**src/rtl/gpio_pad_pkg.sv**
```systemverilog
// Shared constants for the GPIO pad controller: register map, bank width, reset values.
// Pure declarations; no timing or flow control of its own.
package gpio_pad_pkg;

  localparam int BANK_W = 32;
  localparam int MAX_IO = 64;

  localparam logic [3:0] IDX_OUT      = 4'd0;
  localparam logic [3:0] IDX_OE       = 4'd1;
  localparam logic [3:0] IDX_CS       = 4'd2;
  localparam logic [3:0] IDX_SL       = 4'd3;
  localparam logic [3:0] IDX_PU       = 4'd4;
  localparam logic [3:0] IDX_PD       = 4'd5;
  localparam logic [3:0] IDX_IE       = 4'd6;
  localparam logic [3:0] IDX_IN       = 4'd7;
  localparam logic [3:0] IDX_RISE_EN  = 4'd8;
  localparam logic [3:0] IDX_FALL_EN  = 4'd9;
  localparam logic [3:0] IDX_IRQ_STAT = 4'd10;
  localparam logic [3:0] IDX_OUT_SET  = 4'd11;
  localparam logic [3:0] IDX_OUT_CLR  = 4'd12;

  // Per-bit reset values: everything clear except input enable.
  localparam logic RST_CFG = 1'b0;
  localparam logic RST_IE  = 1'b1;

endpackage

```
**src/rtl/gpio_sync.sv**
```systemverilog
// One pad's input synchroniser plus gated edge detector; edge pulse is registered.
// Latency: pad to gated value SYNC_STAGES-1 edges after sampling, edge pulse one edge later; no backpressure.
module gpio_sync #(
  parameter int SYNC_STAGES = 2
) (
  input  logic clk_i,
  input  logic rst_i,
  input  logic pad,
  input  logic ie,
  input  logic rise_en,
  input  logic fall_en,
  output logic in_val,
  output logic edge_hit
);

  logic [SYNC_STAGES-1:0] sync_q;
  logic                   dly_q;
  logic                   edge_q;

  assign in_val   = sync_q[SYNC_STAGES-1] & ie;
  assign edge_hit = edge_q;

  always_ff @(posedge clk_i) begin
    if (rst_i) begin
      sync_q <= '0;
      dly_q  <= 1'b0;
      edge_q <= 1'b0;
    end else begin
      sync_q <= {sync_q[SYNC_STAGES-2:0], pad};
      dly_q  <= in_val;
      // Edges are taken on the IE-gated value so a disabled pad never interrupts.
      edge_q <= (in_val & ~dly_q & rise_en) | (~in_val & dly_q & fall_en);
    end
  end

endmodule

```
**src/rtl/gpio_pad_ctrl.sv**
```systemverilog
// GPIO pad controller: banked register file driving pad controls, synchronised inputs, edge interrupts.
// Latency: writes act on the strobe edge, reads return one cycle later; always ready, no backpressure.
module gpio_pad_ctrl
  import gpio_pad_pkg::*;
#(
  parameter int NUM_IO      = 43,
  parameter int SYNC_STAGES = 2
) (
  input  logic              clk_i,
  input  logic              rst_i,
  input  logic [4:0]        addr_i,
  input  logic [31:0]       wdata_i,
  input  logic              we_i,
  input  logic              re_i,
  output logic [31:0]       rdata_o,
  output logic              rvalid_o,
  input  logic [NUM_IO-1:0] io_in,
  output logic [NUM_IO-1:0] io_out,
  output logic [NUM_IO-1:0] io_oe,
  output logic [NUM_IO-1:0] io_cs,
  output logic [NUM_IO-1:0] io_sl,
  output logic [NUM_IO-1:0] io_pu,
  output logic [NUM_IO-1:0] io_pd,
  output logic [NUM_IO-1:0] io_ie,
  output logic              irq_o,
  output logic              const_one,
  output logic              const_zero
);

  logic [NUM_IO-1:0] out_q, oe_q, cs_q, sl_q, pu_q, pd_q, ie_q;
  logic [NUM_IO-1:0] rise_q, fall_q, stat_q;
  logic [NUM_IO-1:0] in_vec, edge_vec;
  logic [NUM_IO-1:0] wr_mask, ln_mask, stat_clr;
  logic [3:0]        idx;
  logic              bank;
  logic [31:0]       rd_mux;

  assign idx  = addr_i[4:1];
  assign bank = addr_i[0];

  // Place a 32-bit bank word onto pad positions; bits beyond NUM_IO fall away.
  function automatic logic [NUM_IO-1:0] lane_bits(input logic [BANK_W-1:0] d, input logic b);
    logic [NUM_IO-1:0] m;
    m = '0;
    for (int i = 0; i < NUM_IO; i++) begin
      if ((i >= BANK_W) == b) m[i] = d[i % BANK_W];
    end
    return m;
  endfunction

  function automatic logic [BANK_W-1:0] lane_read(input logic [NUM_IO-1:0] v, input logic b);
    logic [BANK_W-1:0] r;
    r = '0;
    for (int i = 0; i < NUM_IO; i++) begin
      if ((i >= BANK_W) == b) r[i % BANK_W] = v[i];
    end
    return r;
  endfunction

  assign wr_mask  = lane_bits(wdata_i, bank);
  assign ln_mask  = lane_bits({BANK_W{1'b1}}, bank);
  assign stat_clr = (we_i && idx == IDX_IRQ_STAT) ? wr_mask : '0;

  always_ff @(posedge clk_i) begin
    if (rst_i) begin
      out_q  <= {NUM_IO{RST_CFG}};
      oe_q   <= {NUM_IO{RST_CFG}};
      cs_q   <= {NUM_IO{RST_CFG}};
      sl_q   <= {NUM_IO{RST_CFG}};
      pu_q   <= {NUM_IO{RST_CFG}};
      pd_q   <= {NUM_IO{RST_CFG}};
      ie_q   <= {NUM_IO{RST_IE}};
      rise_q <= {NUM_IO{RST_CFG}};
      fall_q <= {NUM_IO{RST_CFG}};
      stat_q <= {NUM_IO{RST_CFG}};
    end else begin
      if (we_i) begin
        case (idx)
          IDX_OUT:     out_q  <= (out_q  & ~ln_mask) | wr_mask;
          IDX_OE:      oe_q   <= (oe_q   & ~ln_mask) | wr_mask;
          IDX_CS:      cs_q   <= (cs_q   & ~ln_mask) | wr_mask;
          IDX_SL:      sl_q   <= (sl_q   & ~ln_mask) | wr_mask;
          IDX_PU:      pu_q   <= (pu_q   & ~ln_mask) | wr_mask;
          IDX_PD:      pd_q   <= (pd_q   & ~ln_mask) | wr_mask;
          IDX_IE:      ie_q   <= (ie_q   & ~ln_mask) | wr_mask;
          IDX_RISE_EN: rise_q <= (rise_q & ~ln_mask) | wr_mask;
          IDX_FALL_EN: fall_q <= (fall_q & ~ln_mask) | wr_mask;
          IDX_OUT_SET: out_q  <= out_q | wr_mask;
          IDX_OUT_CLR: out_q  <= out_q & ~wr_mask;
          default: ;
        endcase
      end
      // A fresh edge beats a concurrent clear on the same bit.
      stat_q <= (stat_q & ~stat_clr) | edge_vec;
    end
  end

  always_comb begin
    rd_mux = '0;
    case (idx)
      IDX_OUT:      rd_mux = lane_read(out_q, bank);
      IDX_OE:       rd_mux = lane_read(oe_q, bank);
      IDX_CS:       rd_mux = lane_read(cs_q, bank);
      IDX_SL:       rd_mux = lane_read(sl_q, bank);
      IDX_PU:       rd_mux = lane_read(pu_q, bank);
      IDX_PD:       rd_mux = lane_read(pd_q, bank);
      IDX_IE:       rd_mux = lane_read(ie_q, bank);
      IDX_IN:       rd_mux = lane_read(in_vec, bank);
      IDX_RISE_EN:  rd_mux = lane_read(rise_q, bank);
      IDX_FALL_EN:  rd_mux = lane_read(fall_q, bank);
      IDX_IRQ_STAT: rd_mux = lane_read(stat_q, bank);
      default:      rd_mux = '0;
    endcase
  end

  always_ff @(posedge clk_i) begin
    if (rst_i) begin
      rvalid_o <= 1'b0;
      rdata_o  <= '0;
    end else begin
      rvalid_o <= re_i;
      if (re_i) rdata_o <= rd_mux;
    end
  end

  for (genvar g = 0; g < NUM_IO; g++) begin : g_pad
    gpio_sync #(.SYNC_STAGES(SYNC_STAGES)) u_sync (
      .clk_i    (clk_i),
      .rst_i    (rst_i),
      .pad      (io_in[g]),
      .ie       (ie_q[g]),
      .rise_en  (rise_q[g]),
      .fall_en  (fall_q[g]),
      .in_val   (in_vec[g]),
      .edge_hit (edge_vec[g])
    );
  end

  assign io_out     = out_q;
  assign io_oe      = oe_q;
  assign io_cs      = cs_q;
  assign io_sl      = sl_q;
  assign io_pu      = pu_q;
  assign io_pd      = pd_q & ~pu_q;
  assign io_ie      = ie_q;
  assign irq_o      = |stat_q;
  assign const_one  = 1'b1;
  assign const_zero = 1'b0;

endmodule

```
**config.mk**
```make
export PLATFORM = ihp-sg13g2
export DESIGN_NAME = gpio_pad_ctrl
export DESIGN_NICKNAME = d
export VERILOG_FILES = /design/src/rtl/gpio_pad_pkg.sv /design/src/rtl/gpio_sync.sv /design/src/rtl/gpio_pad_ctrl.sv
export SDC_FILE = /design/constraint.sdc
export NUM_CORES = 1
export LEC_CHECK = 0
export BUFFER_PORTS_ARGS = -buffer_cell sg13g2_buf_2
export CAP_MARGIN = 20
export CORE_MARGIN = 20
export CORE_UTILIZATION = 25
export DETAILED_ROUTE_END_ITERATION = 8
export PLACE_DENSITY = 0.53
export REMOVE_ABC_BUFFERS = 1
export SYNTH_ARGS = -nofsm -noshare
export SYNTH_HDL_FRONTEND = slang
export SYNTH_SLANG_ARGS = --single-unit
```
**constraint.sdc**
```tcl
create_clock -name clk_i -period 1.3 [get_ports clk_i]
set_clock_uncertainty 0.1 [all_clocks]
set_input_delay 0.26 -clock clk_i [delete_from_list [all_inputs] [get_ports clk_i]]
set_output_delay 0.26 -clock clk_i [all_outputs]
set_load 0.01 [all_outputs]
```
==> run_results.csv, run 1 <==
group,metric,value,unit
outcome,status,"finished with violations",
outcome,failed_checks,"fanout limit, setup timing",
clock_tree,clk_pin_slew,30,ps
placed_design,dp_hpwl,162000,um
die,num_rows,126,
synth,ys_seq_area_share,53.6,%
clock_tree,clockBufferDepth,3,
placed_design,io_buffers,418,
critical_path,r2r-end,"rdata_o[11]",
route,ant_nets,0,
global_route,grt_first_pass_wirelength,270000,um
die,initial_core_util,25.3,%
layout,drive_gt1_share,18.6,%
timing,setup_tns,-615,ps
timing,fin_crit_sh,146,%
route,vias,28500,
critical_path,crit_path_cell_trace,"nor4_2 -> buf_2 -> nand4_1 -> buf_4 -> nor2_2 -> nand4_1 -> buf_4 -> buf_4",
timing,maxSlewViolCount,0,
route,drtPass1Iterations,4,
critical_path,crit_arrival,1530,ps
route,drtIter0Drc,1729,
die,die_x,522,um
synth,synth_warnings,1,
route,wl_metal2,93400,um
timing,relSlewSlack,86.8,%
timing,holdWs,37.6,ps
global_route,grt_pass1_vias,28900,
layout,fin_nets,4986,
timing,finalCriticalPeriod,1890,ps
timing,setup_viol,3,
timing,finalHoldViolCount,0,
timing,finalWorstSetupSlack,-593,ps
clock_tree,cts.sinks,635,
layout,mostFrequentLayoutCells,"nand2_1 (798), tiehi (636), dfrbpq_1 (623)",
die,die_y,522,um
synth,ys_seq_elements,635,
synth,synth-main-ff-cell,"dfrbpq_1",
clock_tree,cts_tree,"built",
global_route,grt_max_degree,17,
timing,drv_fanout,1,
layout,postLayoutCoreUtil,32.7,%
global_route,overflow,0,
placed_design,pre_cts_ws,-516,ps
timing,fmax,0.528,GHz
route,wl_metal3,98700,um
placed_design,dpl_cell_area,69700,um2
critical_path,crit_type,"register to output port",
die,io_pins,421,
layout,syn2layout_area_growth,29.4,%
critical_path,r2r-start,"stat_q[11]",
critical_path,r2r_setup_slack,270,ps
layout,fin_area,75100,um2
layout,mostFrequentLayoutCell,"nand2_1",
critical_path,cp_common_cell,"buf_4",
route,routedWlPerCell,40.6,um
critical_path,start_kind,"register",
route,drt-total-wl,199000,um
route,drc,0,
synth,synth_area,58000,um2
global_route,gr-usage-all-layers,9.21,%
timing,rsz0062_at_grt,"true",
critical_path,worstRegToRegCells,6,
min_path,min_path_cells,2,
synth,syn_area_per_cell,16.9,um2
die,coreArea,229000,um2
layout,multi_input_area,21600,um2
min_path,min-delay-path-class,"input pin to register",
pwr,p_leak,10.0,uW
critical_path,critPathRequiredTime,940,ps
clock_tree,numCtsBuffers,97,
route,wl_metal4,5960,um
layout,nFillCells,15100,
clock_tree,clock_latency,340,ps
synth,synth.distinct_cells,36,
clock_tree,clockRootBuffer,"buf_16",
pwr,peakVddDrop,34100,uV
die,die-area,272000,um2
layout,regArea,31100,um2
job,drv_cap,0,
synth,syn_inst,3434,
critical_path,crit_path_end_kind,"output port",
critical_path,cp_slowest_cell,"nand4_1",
min_path,hp-start,"io_in[13]",
die,taps,0,
placed_design,place_congestion,0.559,
min_path,hold_end,"g_pad[13].u_sync.sync_q[0]",
layout,diodes,0,
timing,worst_slew_pin_slew,332,ps
critical_path,cp_max_fo,2,
pwr,p_per_area,621,nW/um2
global_route,antenna_found_initial,4,
clock_tree,htreeDepth,4,
route,viasPerCell,5.81,
critical_path,slowest_delay,200,ps
==> how the worst max path moves through the flow <==
| stage | start | to | slack, ps | cells after the start |
|---|---|---|---|---|
| after floorplan | we_i | io_ie[0] | -1180 | 5 |
| after global placement | addr_i[3] | stat_q[26] | -500 | 10 |
| after detailed placement | addr_i[3] | stat_q[26] | -520 | 10 |
| after CTS | stat_q[32] | irq_o | -660 | 8 |
| after global routing | stat_q[32] | irq_o | -770 | 8 |
| final | stat_q[31] | irq_o | -590 | 8 |
==> synth_stat cells, types with 45 or more instances <==
cell type	instances	area [um2]
nand2_1	798	5790
dfrbpq_1	635	31100
a21oi_1	434	3940
nor2b_1	173	1570
a22oi_1	153	1660
buf_1	153	1110
nand3_1	153	1390
mux2_1	117	2120
o21ai_1	114	1030
nor2_1	101	733
inv_1	97	528
buf_2	82	744
buf_8	82	1930
buf_4	58	842
nand4_1	46	501
nor3_1	45	408
==> through the flow <==
| step | power, uW | std cells |
|---|---|---|
| 4_1_cts | 46600 | 4895 |
| 3_3_place_gp | 29400 | 4753 |
| 3_5_place_dp | 29500 | 4754 |
| 5_1_grt | 47600 | 4901 |
| 6_report | 46600 | 4901 |
| 2_1_floorplan | 27700 | 3689 |
==> critical path: cells and delay by family, from the launching register on <==
kind | cells | cell delay (ps)
buffers and inverters | 4 | 450
flip-flops | 1 | 190
AND/OR/NAND/NOR | 4 | 550
==> per-layer routing <==
| layer | global-route usage, % | share of wire (%) |
|---|---|---|
| Metal5 | 0.124 | 0.46 |
| Metal4 | 0.204 | 3.0 |
| Metal3 | 16.6 | 50 |
| Metal2 | 20.2 | 47 |
==> power breakdown <==
part | total (uW) | switching (uW) | internal [uW]
logic | 2580 | 1540 | 1030
registers | 26800 | 170 | 26600
clock network | 17200 | 6270 | 11000
total | 46600 | 7980 | 38600
==> sequential cells by signal, summed over array words and instances, names as in the netlist, 32 cells and up <==
name / cells
fall_q: 43
g_pad.u_sync.dly_q: 43
g_pad.u_sync.edge_hit: 43
g_pad.u_sync.sync_q: 86
io_cs: 43
io_ie: 43
io_oe: 43
io_out: 43
io_pu: 43
io_sl: 43
pd_q: 43
rdata_o: 32
rise_q: 43
stat_q: 43
==> timing repair <==
item / in CTS / in global routing
hold buffers: 44 / 0
pin swaps: 2 / 5
setup buffers: 3 / 6
hold endpoints to repair: 44 / 0
setup endpoints to repair: 48 / 113
gates resized for setup: 22 / 14
==> cell type report <==
type,count,share of cell area (%)
Sequential cell,635,41.5
Multi-Input combinational cell,2319,28.7
Timing Repair Buffer,1114,17.0
Tie cell,637,6.16
Clock buffer,98,5.92
Inverter,98,0.713
==> cells by family (layout without fill, tap and decap cells) <==
logic type	Yosys count	in the layout	synth area share, %
compound gates	719	719	11.9
buf+inv	478	1310	9.30
flops	635	635	53.6
mux	126	126	4.25
other cells	2	637	0.0250
simple gates	1474	1474	20.9
(Power assumes the default switching activity.)
==> run 2: changes to the inputs <==
--- a/config.mk
+++ b/config.mk
@@ -10,7 +10,7 @@
 export CORE_MARGIN = 20
 export CORE_UTILIZATION = 25
 export DETAILED_ROUTE_END_ITERATION = 8
-export PLACE_DENSITY = 0.53
+export PLACE_DENSITY = 0.39
 export REMOVE_ABC_BUFFERS = 1
 export SYNTH_ARGS = -nofsm -noshare
 export SYNTH_HDL_FRONTEND = slang
==> run_results.csv, run 2 (synthesis results as in run 1) <==
group,metric,value,unit
clock_tree,clockBufferDepth,3,
clock_tree,clock_latency,360,ps
placed_design,io_buffers,418,
critical_path,crit_arrival,1540,ps
critical_path,start_kind,"register",
timing,finalWorstSetupSlack,-603,ps
outcome,status,"finished with violations",
job,drv_cap,0,
die,num_rows,126,
die,die-area,272000,um2
global_route,grt_first_pass_wirelength,285000,um
global_route,overflow,0,
timing,finalHoldViolCount,0,
clock_tree,clockRootBuffer,"buf_16",
min_path,min-delay-path-class,"input pin to register",
layout,postLayoutCoreUtil,33.3,%
route,routedWlPerCell,42.9,um
timing,fmax,0.525,GHz
clock_tree,cts.sinks,635,
placed_design,dp_hpwl,171000,um
die,io_pins,421,
critical_path,worstRegToRegCells,6,
timing,worst_slew_pin_slew,400,ps
layout,fin_area,76400,um2
global_route,grt_use_metal3,17.8,%
global_route,top_usage_layer,"Metal2",
layout,drive_gt1_share,19.6,%
die,initial_core_util,25.3,%
timing,rsz0062_at_grt,"true",
route,viasPerCell,5.74,
die,coreArea,229000,um2
timing,maxSlewViolCount,0,
die,taps,0,
global_route,grt_pass1_vias,29200,
placed_design,dpl_cell_area,70800,um2
critical_path,crit_type,"register to output port",
min_path,min_path_cells,3,
clock_tree,htreeDepth,4,
placed_design,place_congestion,0.543,
timing,relSlewSlack,84.0,%
layout,regMostFlops,"g_pad.u_sync.sync_q",
global_route,grt_max_degree,17,
pwr,p_leak,9.96,uW
route,drtPass1Iterations,4,
clock_tree,clk_pin_slew,30,ps
layout,mostFrequentLayoutCell,"nand2_1",
route,ant_nets,0,
die,die_y,522,um
critical_path,cp_max_fo,2,
layout,syn2layout_area_growth,31.7,%
outcome,failed_checks,"fanout limit, setup timing",
layout,largest_register_ffs,86,
pwr,p_per_area,614,nW/um2
timing,fin_crit_sh,146,%
die,die_x,522,um
global_route,gr-usage-metal4,0.0712,%
layout,mostFrequentLayoutCells,"nand2_1 (798), tiehi (636), dfrbpq_1 (608)",
route,drtIter0Drc,1434,
global_route,antenna_found_initial,2,
critical_path,critPathRequiredTime,940,ps
global_route,gr-usage-all-layers,9.86,%
timing,drv_fanout,1,
timing,setup_viol,10,
timing,finalCriticalPeriod,1900,ps
pwr,peakVddDrop,28400,uV
route,drt-total-wl,212000,um
layout,fin_nets,5026,
critical_path,crit_path_end_kind,"output port",
clock_tree,cts_tree,"built",
route,drc,0,
global_route,metal2_usage,21.9,%
route,vias,28400,
clock_tree,numCtsBuffers,97,
layout,diodes,0,
run 2: through the flow:
stage	total power [uW]	hold slack [ps]	TNS [ps]	std cells	setup WS (ps)
3_3_place_gp	29600	148	-145010	4782	-534
4_1_cts	47100	15.1	-698	4936	-698
2_1_floorplan	27700	143	-340440	3689	-1180
5_1_grt	48100	40.1	-780	4941	-778
3_5_place_dp	29700	148	-152360	4784	-666
6_report	46900	91.6	-750	4941	-603
run 2: area by class of cell:
cell class | count | area, um2
clock buffer | 98 | 4450
fill | 15200 | 153000
inverter | 98 | 535
multi-input combinational | 2319 | 21600
sequential | 635 | 31200
tie | 637 | 4620
timing repair buffer | 1154 | 14100
run 2: layer usage:
| layer | wire length [um] | vias up | part of all wire (%) |
|---|---|---|---|
| Metal2 | 102000 | 13400 | 48 |
| Metal4 | 3670 | 12 | 1.7 |
| Metal3 | 106000 | 487 | 50 |
| Metal5 | 119 | - | 0.056 |
| Metal1 | - | 14400 | - |
run 2: path summary, 6_finish.rpt:
| kind | from | end | slack [ps] |
|---|---|---|---|
| setup / recovery | stat_q[26] | irq_o | -600 |
| hold / removal | wdata_i[6] | io_ie[38] | 90 |
| setup reg to reg | pd_q[32] | rdata_o[0] | 220 |
| hold reg to reg | g_pad[5].u_sync.sync_q[0] | g_pad[5].u_sync.sync_q[1] | 150 |
run 2: what timing repair did:
action                     in CTS  in global routing
setup endpoints to repair      54                 74
pin swaps                       7                  3
hold endpoints to repair       63                  0
setup buffers                   4                  6
cloned                          0                  0
gates resized for setup        28                 28
hold buffers                   53                  0
run 2: critical path, stage by stage (launching register included):
cell and delay [ps]:
dfrbpq_1 230, nor4_2 200, nand4_1 220, buf_4 140, nor2_2 80, nand4_1 110
buf_4 120, buf_4 80
run 2: power breakdown:
| group | internal, uW | switching, uW | total [uW] |
|---|---|---|---|
| Sequential | 26600 | 172 | 26800 |
| Combinational | 1140 | 1600 | 2750 |
| Clock | 11000 | 6410 | 17400 |
==> run 3: changes to the inputs <==
--- a/config.mk
+++ b/config.mk
@@ -11,6 +11,7 @@
 export CORE_UTILIZATION = 25
 export DETAILED_ROUTE_END_ITERATION = 8
 export PLACE_DENSITY = 0.39
+export RECOVER_POWER = 100
 export REMOVE_ABC_BUFFERS = 1
 export SYNTH_ARGS = -nofsm -noshare
 export SYNTH_HDL_FRONTEND = slang
==> run_results.csv, run 3 (synthesis results as in run 1) <==
group,metric,value,unit
die,io_pins,421,
critical_path,worstRegToRegCells,6,
pwr,p_per_area,621,nW/um2
timing,fin_crit_sh,146,%
global_route,metal2_usage,21.9,%
pwr,p_leak,9.97,uW
timing,fmax,0.529,GHz
route,drtPass1Iterations,5,
die,num_rows,126,
min_path,min-delay-path-class,"input pin to register",
layout,largest_register_ffs,86,
global_route,antenna_found_initial,2,
global_route,grt_max_degree,17,
route,drt-total-wl,212000,um
timing,holdWs,92.2,ps
layout,fin_nets,5026,
timing,relSlewSlack,83.6,%
critical_path,cp_max_fo,2,
clock_tree,clockBufferDepth,3,
pwr,power_frac_seq,57.2,%
timing,drv_fanout,1,
clock_tree,clock_latency,360,ps
route,ant_nets,0,
placed_design,pre_cts_ws,-666,ps
placed_design,dp_cells,4784,
clock_tree,htreeDepth,4,
clock_tree,clockRootBuffer,"buf_16",
die,taps,0,
layout,mostFrequentLayoutCell,"nand2_1",
critical_path,critPathRequiredTime,940,ps
layout,nFillCells,15300,
layout,mostFrequentLayoutCells,"nand2_1 (798), tiehi (636), buf_1 (630)",
global_route,grt_use_metal3,17.8,%
timing,setup_tns,-27820,ps
die,die_x,522,um
layout,postLayoutCoreUtil,32.9,%
timing,finalCriticalPeriod,1890,ps
global_route,gr-usage-all-layers,9.86,%
route,drtIter0Drc,1421,
global_route,top_usage_layer,"Metal2",
pwr,p_int,38700,uW
min_path,min_path_cells,3,
layout,drive_gt1_share,12.7,%
clock_tree,cts.sinks,635,
die,coreArea,229000,um2
layout,diodes,0,
placed_design,place_congestion,0.543,
pwr,p_sw_share,17.5,%
route,drc,0,
critical_path,start_kind,"register",
die,die_y,522,um
pwr,p_switching,8190,uW
pwr,clkPwrFrac,37.1,%
global_route,gr-usage-metal4,0.0712,%
layout,regMostFlops,"g_pad.u_sync.sync_q",
outcome,failed_checks,"fanout limit, setup timing",
timing,finalHoldViolCount,0,
layout,syn2layout_area_growth,30.2,%
critical_path,crit_type,"register to output port",
timing,rsz0062_at_grt,"true",
outcome,status,"finished with violations",
die,initial_core_util,25.3,%
clock_tree,numCtsBuffers,97,
job,drv_cap,0,
critical_path,crit_arrival,1530,ps
global_route,overflow,0,
die,die-area,272000,um2
timing,setup_viol,436,
timing,worst_slew_pin_slew,411,ps
route,vias,28400,
route,routedWlPerCell,42.9,um
layout,stdcell_count,4941,
clock_tree,clk_pin_slew,30,ps
timing,maxSlewViolCount,0,
global_route,grt_pass1_vias,29200,
critical_path,crit_path_end_kind,"output port",
clock_tree,cts_tree,"built",
placed_design,dp_hpwl,171000,um
timing,finalWorstSetupSlack,-592,ps
placed_design,io_buffers,418,
global_route,grt_first_pass_wirelength,285000,um
pwr,p_comb_share,5.7,%
route,viasPerCell,5.75,
pwr,peakVddDrop,29100,uV
-- run 3: layer usage --
| layer | vias up | routed length [um] |
|---|---|---|
| Metal5 | - | 112 |
| Metal4 | 18 | 3970 |
| Metal3 | 491 | 106000 |
| Metal2 | 13500 | 102000 |
| Metal1 | 14400 | - |
-- run 3: what timing repair did --
action                                  in CTS  in global routing
pin swaps                                    7                  3
setup buffers                                4                  6
endpoints found under the setup margin      54                 74
hold buffers                                53                  0
resized for setup                           28                 28
endpoints found under the hold margin       63                  0
-- run 3: worst paths after layout --
kind,start,endpoint,slack (ps)
worst max-delay path,stat_q[21],irq_o,-590
worst min-delay path,wdata_i[6],io_ie[38],90
worst max register to register,pd_q[32],rdata_o[0],230
worst min register to register,g_pad[26].u_sync.sync_q[0],g_pad[26].u_sync.sync_q[1],150
-- run 3: layout make-up --
class	count	area (um2)	area share (%)
Clock buffer	98	4450	5.88
Inverter	98	535	0.709
Sequential cell	635	31200	41.2
Multi-Input combinational cell	2319	21500	28.5
Timing Repair Buffer	1154	13200	17.5
Tie cell	637	4620	6.12
-- run 3: per-stage QoR --
step | power, uW | cell area, um2
floorplan | 27700 | 57800
global placement | 29600 | 70800
detailed placement | 29700 | 70800
CTS | 47100 | 76300
global route | 48000 | 75500
finish | 46900 | 75500
-- run 3: critical path, cell delays in order, from the launching register on --
cell and delay [ps]:
dfrbpq_1 190, nor4_2 230, nand4_1 230, buf_4 140, nor2_2 80, nand4_1 110
buf_4 120, buf_4 80
-- run 3: power groups by stage --
stage	sequential [uW]	clock (uW)	combinational [uW]
global placement	27000	0	2620
floorplan	27000	0	793
CTS	26800	17500	2740
global route	26800	18300	2930
finish	26800	17400	2680
detailed placement	27000	0	2630
